## src/rtl/frac_div_mc.sv

```systemverilog
// frac_div_mc: multi-channel fractional-N divider with PWM output and double-buffered settings.
// Defining FRAC_DIV_ALIGN_EN adds an `align` strobe that phase-aligns all channels on the next tick.
module frac_div_mc #(
    parameter int NCH   = 2,
    parameter int WIDTH = 17,
    parameter int FW    = 8
) (
    input  logic                 sys_clk,
    input  logic                 sync_rst,
    input  logic                 clk_in,
    input  logic [NCH-1:0]       en,
    input  logic                 load,
`ifdef FRAC_DIV_ALIGN_EN
    input  logic                 align,
`endif
    input  logic [NCH*WIDTH-1:0] n_in,
    input  logic [NCH*FW-1:0]    frac_in,
    input  logic [NCH*WIDTH-1:0] duty_in,
    output logic [NCH*WIDTH-1:0] count,
    output logic [NCH-1:0]       q_out,
    output logic [NCH-1:0]       tc,
    output logic [NCH-1:0]       pending
);

    logic d1, d2, tick, align_fire;

    always_ff @(posedge sys_clk) begin
        if (sync_rst) begin
            d1 <= 1'b0;
            d2 <= 1'b0;
        end else begin
            d1 <= clk_in;
            d2 <= d1;
        end
    end

    assign tick = d1 & ~d2;

`ifdef FRAC_DIV_ALIGN_EN
    logic armed;

    // An align strobe stays armed until the next tick; a strobe on a tick acts at once.
    always_ff @(posedge sys_clk) begin
        if (sync_rst) armed <= 1'b0;
        else          armed <= (armed | align) & ~tick;
    end

    assign align_fire = tick & (armed | align);
`else
    assign align_fire = 1'b0;
`endif

    for (genvar k = 0; k < NCH; k++) begin : g_ch
        logic [WIDTH-1:0] m_q, m_nxt, na_q, da_q, pn_q, pd_q, n_eff, d_eff;
        logic [FW-1:0]    acc_q, acc_nxt, fa_q, pf_q, f_eff;
        logic [FW:0]      sum;
        logic             pend_q, tc_q, tc_nxt, reload, apply;

        // Pending settings take over while idle or on this cycle's reload/align; a load in
        // the same cycle only lands in the pending registers, so the reload sees older values.
        always_comb begin
            reload  = tick & en[k] & (m_q == WIDTH'(1));
            apply   = pend_q & ((m_q == '0) | reload | (align_fire & en[k]));
            n_eff   = apply ? pn_q : na_q;
            f_eff   = apply ? pf_q : fa_q;
            d_eff   = apply ? pd_q : da_q;
            sum     = {1'b0, acc_q} + {1'b0, f_eff};
            m_nxt   = m_q;
            acc_nxt = acc_q;
            tc_nxt  = 1'b0;
            if (!en[k]) begin
                m_nxt   = '0;
                acc_nxt = '0;
            end else if (align_fire && (n_eff >= WIDTH'(2))) begin
                m_nxt   = n_eff;
                acc_nxt = '0;
                tc_nxt  = 1'b1;
            end else if (tick) begin
                if (m_q == '0) begin
                    if (n_eff >= WIDTH'(2)) begin
                        m_nxt  = n_eff;
                        tc_nxt = 1'b1;
                    end
                end else if (reload) begin
                    // Carry is dropped at the maximum divisor so the count cannot wrap.
                    acc_nxt = sum[FW-1:0];
                    m_nxt   = (n_eff == '1) ? n_eff : n_eff + WIDTH'(sum[FW]);
                    tc_nxt  = 1'b1;
                end else begin
                    m_nxt = m_q - WIDTH'(1);
                end
            end
        end

        always_ff @(posedge sys_clk) begin
            if (sync_rst) begin
                m_q    <= '0;
                acc_q  <= '0;
                tc_q   <= 1'b0;
                na_q   <= '0;
                fa_q   <= '0;
                da_q   <= '0;
                pn_q   <= '0;
                pf_q   <= '0;
                pd_q   <= '0;
                pend_q <= 1'b0;
            end else begin
                m_q   <= m_nxt;
                acc_q <= acc_nxt;
                tc_q  <= tc_nxt;
                na_q  <= n_eff;
                fa_q  <= f_eff;
                da_q  <= d_eff;
                if (load) begin
                    pn_q   <= n_in[k*WIDTH +: WIDTH];
                    pf_q   <= frac_in[k*FW +: FW];
                    pd_q   <= duty_in[k*WIDTH +: WIDTH];
                    pend_q <= 1'b1;
                end else if (apply) begin
                    pend_q <= 1'b0;
                end
            end
        end

        assign count[k*WIDTH +: WIDTH] = m_q;
        assign q_out[k]                = en[k] & (m_q > da_q);
        assign tc[k]                   = tc_q;
        assign pending[k]              = pend_q;
    end

endmodule

```

## config.mk

```make
export PLATFORM = ihp-sg13g2
export DESIGN_NAME = frac_div_mc
export DESIGN_NICKNAME = d
export VERILOG_FILES = /design/src/rtl/frac_div_mc.sv
export SDC_FILE = /design/constraint.sdc
export NUM_CORES = 1
export LEC_CHECK = 0
export BUFFER_PORTS_ARGS = -buffer_cell sg13g2_buf_2
export CAP_MARGIN = 20
export CELL_PAD_IN_SITES_DETAIL_PLACEMENT = 1
export CELL_PAD_IN_SITES_GLOBAL_PLACEMENT = 2
export CORE_MARGIN = 20
export CORE_UTILIZATION = 42
export DETAILED_ROUTE_END_ITERATION = 7
export GPL_ROUTABILITY_DRIVEN = 0
export PLACE_DENSITY = 0.93
export SLEW_MARGIN = 40
export SYNTH_ARGS = -nofsm -noshare
export SYNTH_HDL_FRONTEND = slang
export SYNTH_SLANG_ARGS = --single-unit
```

## constraint.sdc

```tcl
create_clock -name sys_clk -period 6.6 [get_ports sys_clk]
set_input_delay 1.32 -clock sys_clk [delete_from_list [all_inputs] [get_ports sys_clk]]
set_output_delay 1.32 -clock sys_clk [all_outputs]
set_load 0.02 [all_outputs]
```

==> results.toml, run 1 <==
[detailed_routing]
ant_nets = 0
drt_pass1_iterations = 5
vias = 13100
route.metal4.wl_um = 2230
viasPerCell = 6.18
drcViolationCount = 0
metal3_length_um = 28900
totalWireLength_um = 63200
wl_per_cell_um = 29.8
wl_metal2_um = 32100
first_iter_violations = 683

[timing]
setup_violations = 0
min_period_ns = 3.58
rsz0062_at_grt = "no"
finalClockSkew_ns = 0.0145
fin_crit_sh_pct = 54.2
slew_viol_final = 0
drv_fanout = 0
worst-slew-pin-transition_ns = 0.522
final.setup.tns_ns = 0
max_slew_margin_pct = 79.2
fmax_mhz = 280
hold_viol = 0

[placed_design]
dpl.hpwl_um = 51200
dp_cells = 2091
numPortBuffers = 129

[critical_path]
crit_type = "input port to flip-flop"
cp_num_buf_inv = 3
cp_slowest_stage_delay_ns = 0.40
cpMaxStageDelayCell = "nand4_1"
worst_ep_arrival_time_ns = 3.76
end_kind = "flip-flop"
critPathMaxFanout = 8
required_ns = 6.78
crit_chain = "buf_2, nand3b_1, a21oi_1, nand2_1, buf_1, buf_1, mux2_1, nand4_1, o21ai_1, or3_1, a21oi_1, nand3b_1, o21ai_1"
crit_family = "simple AND/OR/NAND/NOR gates"
cp-start-kind = "input port"

[yosys]
synth-seq-cells = 224
synth_area_per_cell_um2 = 14.1
yosys.area.top_type = "dfrbpq_1"
synth_top_area_share_pct = 41.8
yosys-top-cells-area = "dfrbpq_1 42%, a21oi_1 8.0%, nand2_1 7.1%, buf_1 4.9%, nand2b_1 4.0%"
synthCells = 1857
synth_area_um2 = 26300
seq_area_frac_synth_pct = 41.8
ys_types = 35
ys.warnings.count = 1

[cts]
numCtsBuffers = 33
clk_pin_slew_ns = 0.03
cts_resized = 0
clock-sinks = 224
clock_latency_ns = 0.32
post-cts-setup-buffers = 0
cts_tree = "built"
cts_root_buffer = "buf_8"
hold_buffers = 0
cts_buffer_depth = 3
h-tree-depth = 2

[hold_path]
hp-class = "flip-flop to flip-flop"

[global_routing]
grt_pass1_wl_um = 97500
first_global_vias = 13900
grt_overflow = 0
track_usage_pct = 9.67
grt_max_degree = 9
antenna_found_initial = 0

[cells_and_area]
fin_cells = 2124
final_common_cell = "nand2_1"
antennaDiodeCount = 0
final_nets = 2216
area_growth_pct = 11.4
finalCoreUtilization_pct = 47.7
drive_gt1_share_pct = 8.47
final_cell_mix = "257 x nand2_1, 231 x a21oi_1, 224 x dfrbpq_1, 224 x tiehi, 129 x buf_2"

[floorplan]
ios = 130
die_h_um = 290
core_area_um2 = 61300
die_x_um = 290
dieArea_um2 = 84100
fp-row-count = 65
taps = 0
start_util_pct = 42.8

[pwr]
powerDensity_nw_per_um2 = 125
ir_drop_uv = 2410
p_leak_uw = 1.92
finalPower_uw = 3670

[status]
status = "finished, final reports clean"

[run]
cap_violations = 0
cell families after synthesis:
logic type      share of synthesized area (%)
mux                                      2.42
buf+inv                                  8.76
simple gates                             28.5
xor+xnor                                 3.10
flops                                    41.8
compound gates                           15.4
other cells                            0.0276
worst register-to-register path, stage by stage (launching register included):
cell and delay (ns):
dfrbpq_1 0.29, nor4_2 0.24, nand4_1 0.50, o21ai_1 0.37, nand4_1 0.20, nor4_1 0.21, nor3_1 0.22, a22oi_1 0.25
buf_1 0.20, nor4_1 0.07, nor4_1 0.19, a22oi_1 0.09
report_power, final:
part / internal (uW) / switching, uW
Combinational: 233 / 398
Sequential: 1920 / 50.3
Clock: 668 / 402
Total: 2820 / 850
routing by layer:
layer | share of wire [%] | global-route usage (%) | vias to the layer above
Metal1 | - | - | 6745
Metal2 | 51 | 23.0 | 6084
Metal3 | 46 | 16.0 | 283
Metal4 | 3.5 | 0.386 | 4
Metal5 | 0.022 | 0 | -
state kept, by name, summed over array words and instances (netlist names):
register,count
g_ch.da_q,34
g_ch.pf_q,16
d1,1
g_ch.m_q,34
d2,1
g_ch.pend_q,2
g_ch.tc_q,2
g_ch.fa_q,16
g_ch.acc_q,16
g_ch.pn_q,34
g_ch.pd_q,34
g_ch.na_q,34
Yosys cell counts:
library cell	instances
mux2_1	35
o21ai_1	100
or3_1	10
nor3_1	45
a221oi_1	27
buf_16	1
nor4_1	43
a21oi_2	1
nand2b_1	115
xnor2_1	35
or4_1	9
and3_1	12
dfrbpq_1	224
buf_8	6
or2_1	25
nand2_2	2
a21o_1	25
nand3_1	55
buf_2	35
inv_1	51
nor2_1	118
nor4_2	8
buf_1	177
buf_4	16
nor2b_1	35
a22oi_1	28
nor3_2	7
and4_1	14
xor2_1	21
and2_1	49
nand2_1	257
a21oi_1	231
tiehi	1
nand3b_1	10
nand4_1	29
metrics by stage:
stage          hold WS, ns  instance area [um^2]  setup WS, ns
4_1_cts              0.296                 29300          3.11
3_3_place_gp         0.284                 27900          2.97
6_report             0.291                 29300          3.02
3_5_place_dp         0.288                 27900          2.77
2_1_floorplan        0.273                 27900          3.42
5_1_grt              0.311                 29300          2.83
cell type report:
cell class / instances / area (um^2)
tie: 224 / 1630
fill: 4370 / 32100
clock buffer: 33 / 1390
sequential: 224 / 11000
multi-input combinational: 1346 / 13000
inverter: 51 / 278
timing repair buffer: 246 / 2020
path summary, 6_finish.rpt:
check	start	endpoint	slack, ns	depth (start not counted)
worst max-delay path	en[0]	g_ch[0].m_q[9]	3.02	13
worst min-delay path	g_ch[0].pd_q[10]	g_ch[0].da_q[10]	0.29	2
worst max register to register	g_ch[0].m_q[14]	g_ch[0].m_q[3]	3.63	11
worst min register to register	g_ch[0].pd_q[10]	g_ch[0].da_q[10]	0.29	2
Power figures use the tool's default switching activity.
==> run 2, diff against run 1 <==
Settings changed: ABC_AREA set to 1, CORE_UTILIZATION 42 to 35, PLACE_DENSITY 0.93 to 0.84.
Clock period 6.6 ns to 3 ns, I/O delays scaled along.
==> results.toml, run 2 <==
[detailed_routing]
vias = 11200
drcViolationCount = 0
route.metal4.wl_um = 591
totalWireLength_um = 51300
metal3_length_um = 23900
ant_nets = 0
viasPerCell = 5.38
wl_metal2_um = 26800
first_iter_violations = 333
wl_per_cell_um = 24.8
drt_pass1_iterations = 4

[cts]
clock_latency_ns = 0.31
numCtsBuffers = 33
clk_pin_slew_ns = 0.03
h-tree-depth = 2
clock-sinks = 224
hold_buffers = 0
cts_tree = "built"
cts_buffer_depth = 3
cts_root_buffer = "buf_8"

[yosys]
synthTopCellsByCount = "279 x a21oi_1, 224 x dfrbpq_1, 197 x inv_1"
ys.warnings.count = 1
yosys-top-cells-area = "dfrbpq_1 50%, a21oi_1 11%, o21ai_1 7.6%, nand2_1 4.9%, nor2_1 4.9%"
synthCells = 1537
seq_area_frac_synth_pct = 49.5
ys.flop_type = "dfrbpq_1"
synth_area_per_cell_um2 = 14.4
synth_top_area_share_pct = 49.5
synth-seq-cells = 224
synth_area_um2 = 22200
yosys.area.top_type = "dfrbpq_1"
ys_types = 33
synth.most_common_cell = "a21oi_1"

[pwr]
ir_drop_uv = 7300
p_leak_uw = 2.07
powerDensity_nw_per_um2 = 348
finalPower_uw = 9520

[hold_path]
min_from = "g_ch[0].pf_q[3]"
hp-class = "flip-flop to flip-flop"

[critical_path]
cp-start-kind = "flip-flop"
cp_slowest_stage_delay_ns = 0.23
cpMaxStageDelayCell = "dfrbpq_2"
r2r_start = "g_ch[1].m_q[0]"
end_kind = "flip-flop"
crit_type = "flip-flop to flip-flop"
required_ns = 3.18
worst_ep_arrival_time_ns = 2.94
crit_family = "simple AND/OR/NAND/NOR gates"
cp_common_cell = "nand2_2"
critPathMaxFanout = 8
cp-startpoint = "g_ch[1].m_q[0]"
cp_num_buf_inv = 3

[global_routing]
first_global_vias = 12100
grt_overflow = 0
grt_max_degree = 9
antenna_found_initial = 0
track_usage_pct = 7.79
grt_pass1_wl_um = 79500

[cells_and_area]
final_cell_mix = "278 x a21oi_1, 229 x buf_1, 224 x tiehi, 218 x dfrbpq_1, 195 x inv_1"
area_growth_pct = 23.6
final_nets = 2163
final_common_cell = "a21oi_1"
fill_cells = 4506
fin_area_um2 = 27400
fin_cells = 2071
drive_gt1_share_pct = 11.6
antennaDiodeCount = 0

[floorplan]
taps = 0
die_x_um = 292
start_util_pct = 35.9
fp-row-count = 65
die_h_um = 292
core_area_um2 = 61700
ios = 130
dieArea_um2 = 85100

[placed_design]
dp_cells = 2015
place_area_um2 = 25700
dp_slack_ns = -0.162
dpl.hpwl_um = 42100
numPortBuffers = 129

[timing]
slew_viol_final = 0
whs_ns = 0.298
setup_violations = 0
finalClockSkew_ns = 0.0144
max_slew_margin_pct = 88.9
fin_crit_sh_pct = 91.8
drv_fanout = 0
fmax_mhz = 363
hold_viol = 0
worst-slew-pin-transition_ns = 0.279
timing.final.ws_setup_ns = 0.247
min_period_ns = 2.75

[status]
status = "finished, final reports clean"

[run]
cap_violations = 0
[run 2: changes by cell type after synthesis, sizes merged, moves of 44 or more]
cell	delta
and2	-44
nand2b	-87
nand2	-83
inv	+150
a21oi	+50
o21ai	+85
buf	-142
[run 2: kinds of logic after synthesis]
| family | synth area share, % |
|---|---|
| AO/OA/AOI/OAI | 20.2 |
| AND/OR/NAND/NOR | 18.0 |
| other | 0.0327 |
| XOR/XNOR | 3.34 |
| flip-flops | 49.5 |
| buffers and inverters | 8.91 |
[run 2: per-stage QoR]
step	utilization, %	TNS, ns
floorplan	-	0
global route	44.4	-0.0330
global placement	41.7	-0.634
detailed placement	41.7	-2.06
finish	44.4	0
CTS	44.0	0
[run 2: per-layer routing]
| metal | track usage (%) | up-vias | part of all wire, % |
|---|---|---|---|
| Metal1 | - | 6083 | - |
| Metal2 | 18.3 | 4973 | 52 |
| Metal3 | 13.3 | 94 | 47 |
| Metal4 | 0.136 | 2 | 1.2 |
| Metal5 | 0 | - | 0.027 |
[run 2: worst paths after layout]
| kind | to | depth (start not counted) | slack (ns) |
|---|---|---|---|
| min reg2reg | g_ch[0].pf_q[3] | 2 | 0.30 |
| max | g_ch[1].m_q[15] | 30 | 0.25 |
| max reg2reg | g_ch[1].m_q[15] | 30 | 0.25 |
| min | g_ch[0].pf_q[3] | 2 | 0.30 |
[run 2: cell type report]
| cell class | instances | area, um^2 | share of cell area (%) |
|---|---|---|---|
| Sequential cell | 224 | 11000 | 40.1 |
| Multi-Input combinational cell | 1018 | 9290 | 33.9 |
| Timing Repair Buffer | 371 | 3000 | 10.9 |
| Tie cell | 224 | 1630 | 5.94 |
| Clock buffer | 33 | 1390 | 5.07 |
| Inverter | 201 | 1100 | 4.03 |
[run 2: worst min-delay path, cell delays in order (launching register included)]
cell      delay (ns)
dfrbpq_1        0.16
inv_1           0.04
a21oi_1         0.06
[run 2: report_power, final]
part           internal, uW  switching (uW)
clock network          1470             865
logic                   931            1630
registers              4520             101
[run 2: repair_timing]
item	in CTS	in global routing
setup buffers	0	23
endpoints found under the setup margin	0	34
resized for setup	0	25
==> run 3, diff against run 2 <==
Settings changed: CORE_ASPECT_RATIO set to 0.9, GPL_ROUTABILITY_DRIVEN 0 to not set.
==> results.toml, run 3 (synthesis results as in run 2) <==
[detailed_routing]
drcViolationCount = 0
route.metal4.wl_um = 524
wl_metal2_um = 27200
first_iter_violations = 322
viasPerCell = 5.38
totalWireLength_um = 51400
drt_pass1_iterations = 4
ant_nets = 0
metal3_length_um = 23700
wl_per_cell_um = 24.9
vias = 11100

[cts]
clock-sinks = 224
hold_buffers = 0
clock_latency_ns = 0.32
h-tree-depth = 2
cts_root_buffer = "buf_8"
numCtsBuffers = 33
clk_pin_slew_ns = 0.03
cts_buffer_depth = 3
cts_tree = "built"

[floorplan]
start_util_pct = 35.7
core_area_um2 = 62100
die_x_um = 305
taps = 0
ios = 130
fp-row-count = 62
die_h_um = 279
dieArea_um2 = 85100

[timing]
drv_fanout = 0
max_slew_margin_pct = 89.5
setup_violations = 0
fmax_mhz = 360
min_period_ns = 2.77
worst-slew-pin-transition_ns = 0.264
hold_viol = 0
finalClockSkew_ns = 0.0198
whs_ns = 0.282
fin_crit_sh_pct = 92.5
slew_viol_final = 0

[critical_path]
crit_type = "input port to flip-flop"
worst_ep_arrival_time_ns = 2.95
rr_endpoint = "g_ch[0].m_q[15]"
cp-start-kind = "input port"
reg2reg_depth = 25
critPathMaxFanout = 8
r2r_start = "g_ch[0].m_q[12]"
ff2ff_setup_slack_ns = 0.24
required_ns = 3.18
end_kind = "flip-flop"

[cells_and_area]
antennaDiodeCount = 0
fill_cells = 4542
final_cell_mix = "276 x a21oi_1, 224 x tiehi, 217 x dfrbpq_1, 206 x buf_1, 196 x inv_1"
fin_cells = 2067
drive_gt1_share_pct = 12.8
multi_input_area_um2 = 9300
final_nets = 2159
regArea_um2 = 11000
final_common_cell = "a21oi_1"
finalCoreUtilization_pct = 44.2
area_growth_pct = 23.8

[pwr]
ir_drop_uv = 17600
finalPower_uw = 9500
p_leak_uw = 2.09
powerDensity_nw_per_um2 = 346

[hold_path]
hp-class = "flip-flop to flip-flop"
holdPathEnd = "g_ch[1].acc_q[0]"
min_delay_path_depth = 1
min_from = "g_ch[1].acc_q[0]"

[global_routing]
first_global_vias = 12300
track_usage_pct = 7.80
grt_max_degree = 9
antenna_found_initial = 0
grt_overflow = 0
grt_pass1_wl_um = 79800

[placed_design]
numPortBuffers = 129
gp_congestion = 0.499
dp_cells = 2016
dpl.hpwl_um = 41800

[run]
cap_violations = 0

[status]
status = "finished, final reports clean"
run 3: changes by cell type in the layout (fill, tap and decap cells not counted), sizes merged:
cell / change
buf: -4
run 3: cell type report:
class | count | area share, %
Inverter | 201 | 4.02
Sequential cell | 224 | 40.0
Tie cell | 224 | 5.92
Clock buffer | 33 | 5.06
Multi-Input combinational cell | 1018 | 33.9
Timing Repair Buffer | 367 | 11.1
run 3: how the worst max path moves through the flow:
stage,startpoint,end,slack [ns],cells after the start
CTS,g_ch[1].m_q[7],g_ch[1].m_q[14],0.01,29
global route,g_ch[1].m_q[7],g_ch[1].m_q[13],-0.05,31
detailed placement,en[1],g_ch[1].m_q[14],-0.08,28
finish,en[0],g_ch[0].m_q[15],0.23,25
floorplan,en[0],g_ch[0].m_q[7],0.30,30
global placement,en[1],g_ch[1].m_q[14],0.02,28
run 3: what timing repair did:
item	4_1_cts	5_1_grt
resized for setup	0	35
endpoints found under the hold margin	0	0
setup buffers	0	18
setup endpoints to repair	0	33
run 3: report_power, final:
part / switching, uW / total, uW / internal (uW)
sequential: 111 / 4640 / 4530
combinational: 1580 / 2530 / 944
clock: 861 / 2330 / 1470
total: 2560 / 9500 / 6940
run 3: per-layer routing:
layer	part of all wire (%)	global-route usage (%)
Metal2	53	18.5
Metal3	46	13.2
Metal4	1.0	0.0710
Metal5	0.014	0
run 3: critical path, stage by stage:
cell	delay [ns]
buf_2	0.08
nand3_1	0.09
nor2_1	0.08
nand3_1	0.14
nand2_2	0.08
nand2_2	0.11
buf_4	0.13
a21oi_1	0.13
xnor2_1	0.17
nand2_2	0.08
nand2_2	0.04
nand2_2	0.05
nand2_2	0.05
nand2_2	0.05
nand2_2	0.05
nand2_2	0.05
nand3_1	0.08
nand4_1	0.19
nor2_2	0.14
nand3_1	0.17
o21ai_1	0.16
nand2_1	0.09
nand2_2	0.04
nand2_2	0.05
a21oi_2	0.06
run 3: stage by stage:
step	TNS, ns	worst slack, ns	cell area [um^2]
6_report	0	0.226	27400
5_1_grt	-0.129	-0.0514	27400
4_1_cts	0	0.0114	27200
3_5_place_dp	-0.457	-0.0787	25800
3_3_place_gp	0	0.0235	25800
2_1_floorplan	0	0.300	23800
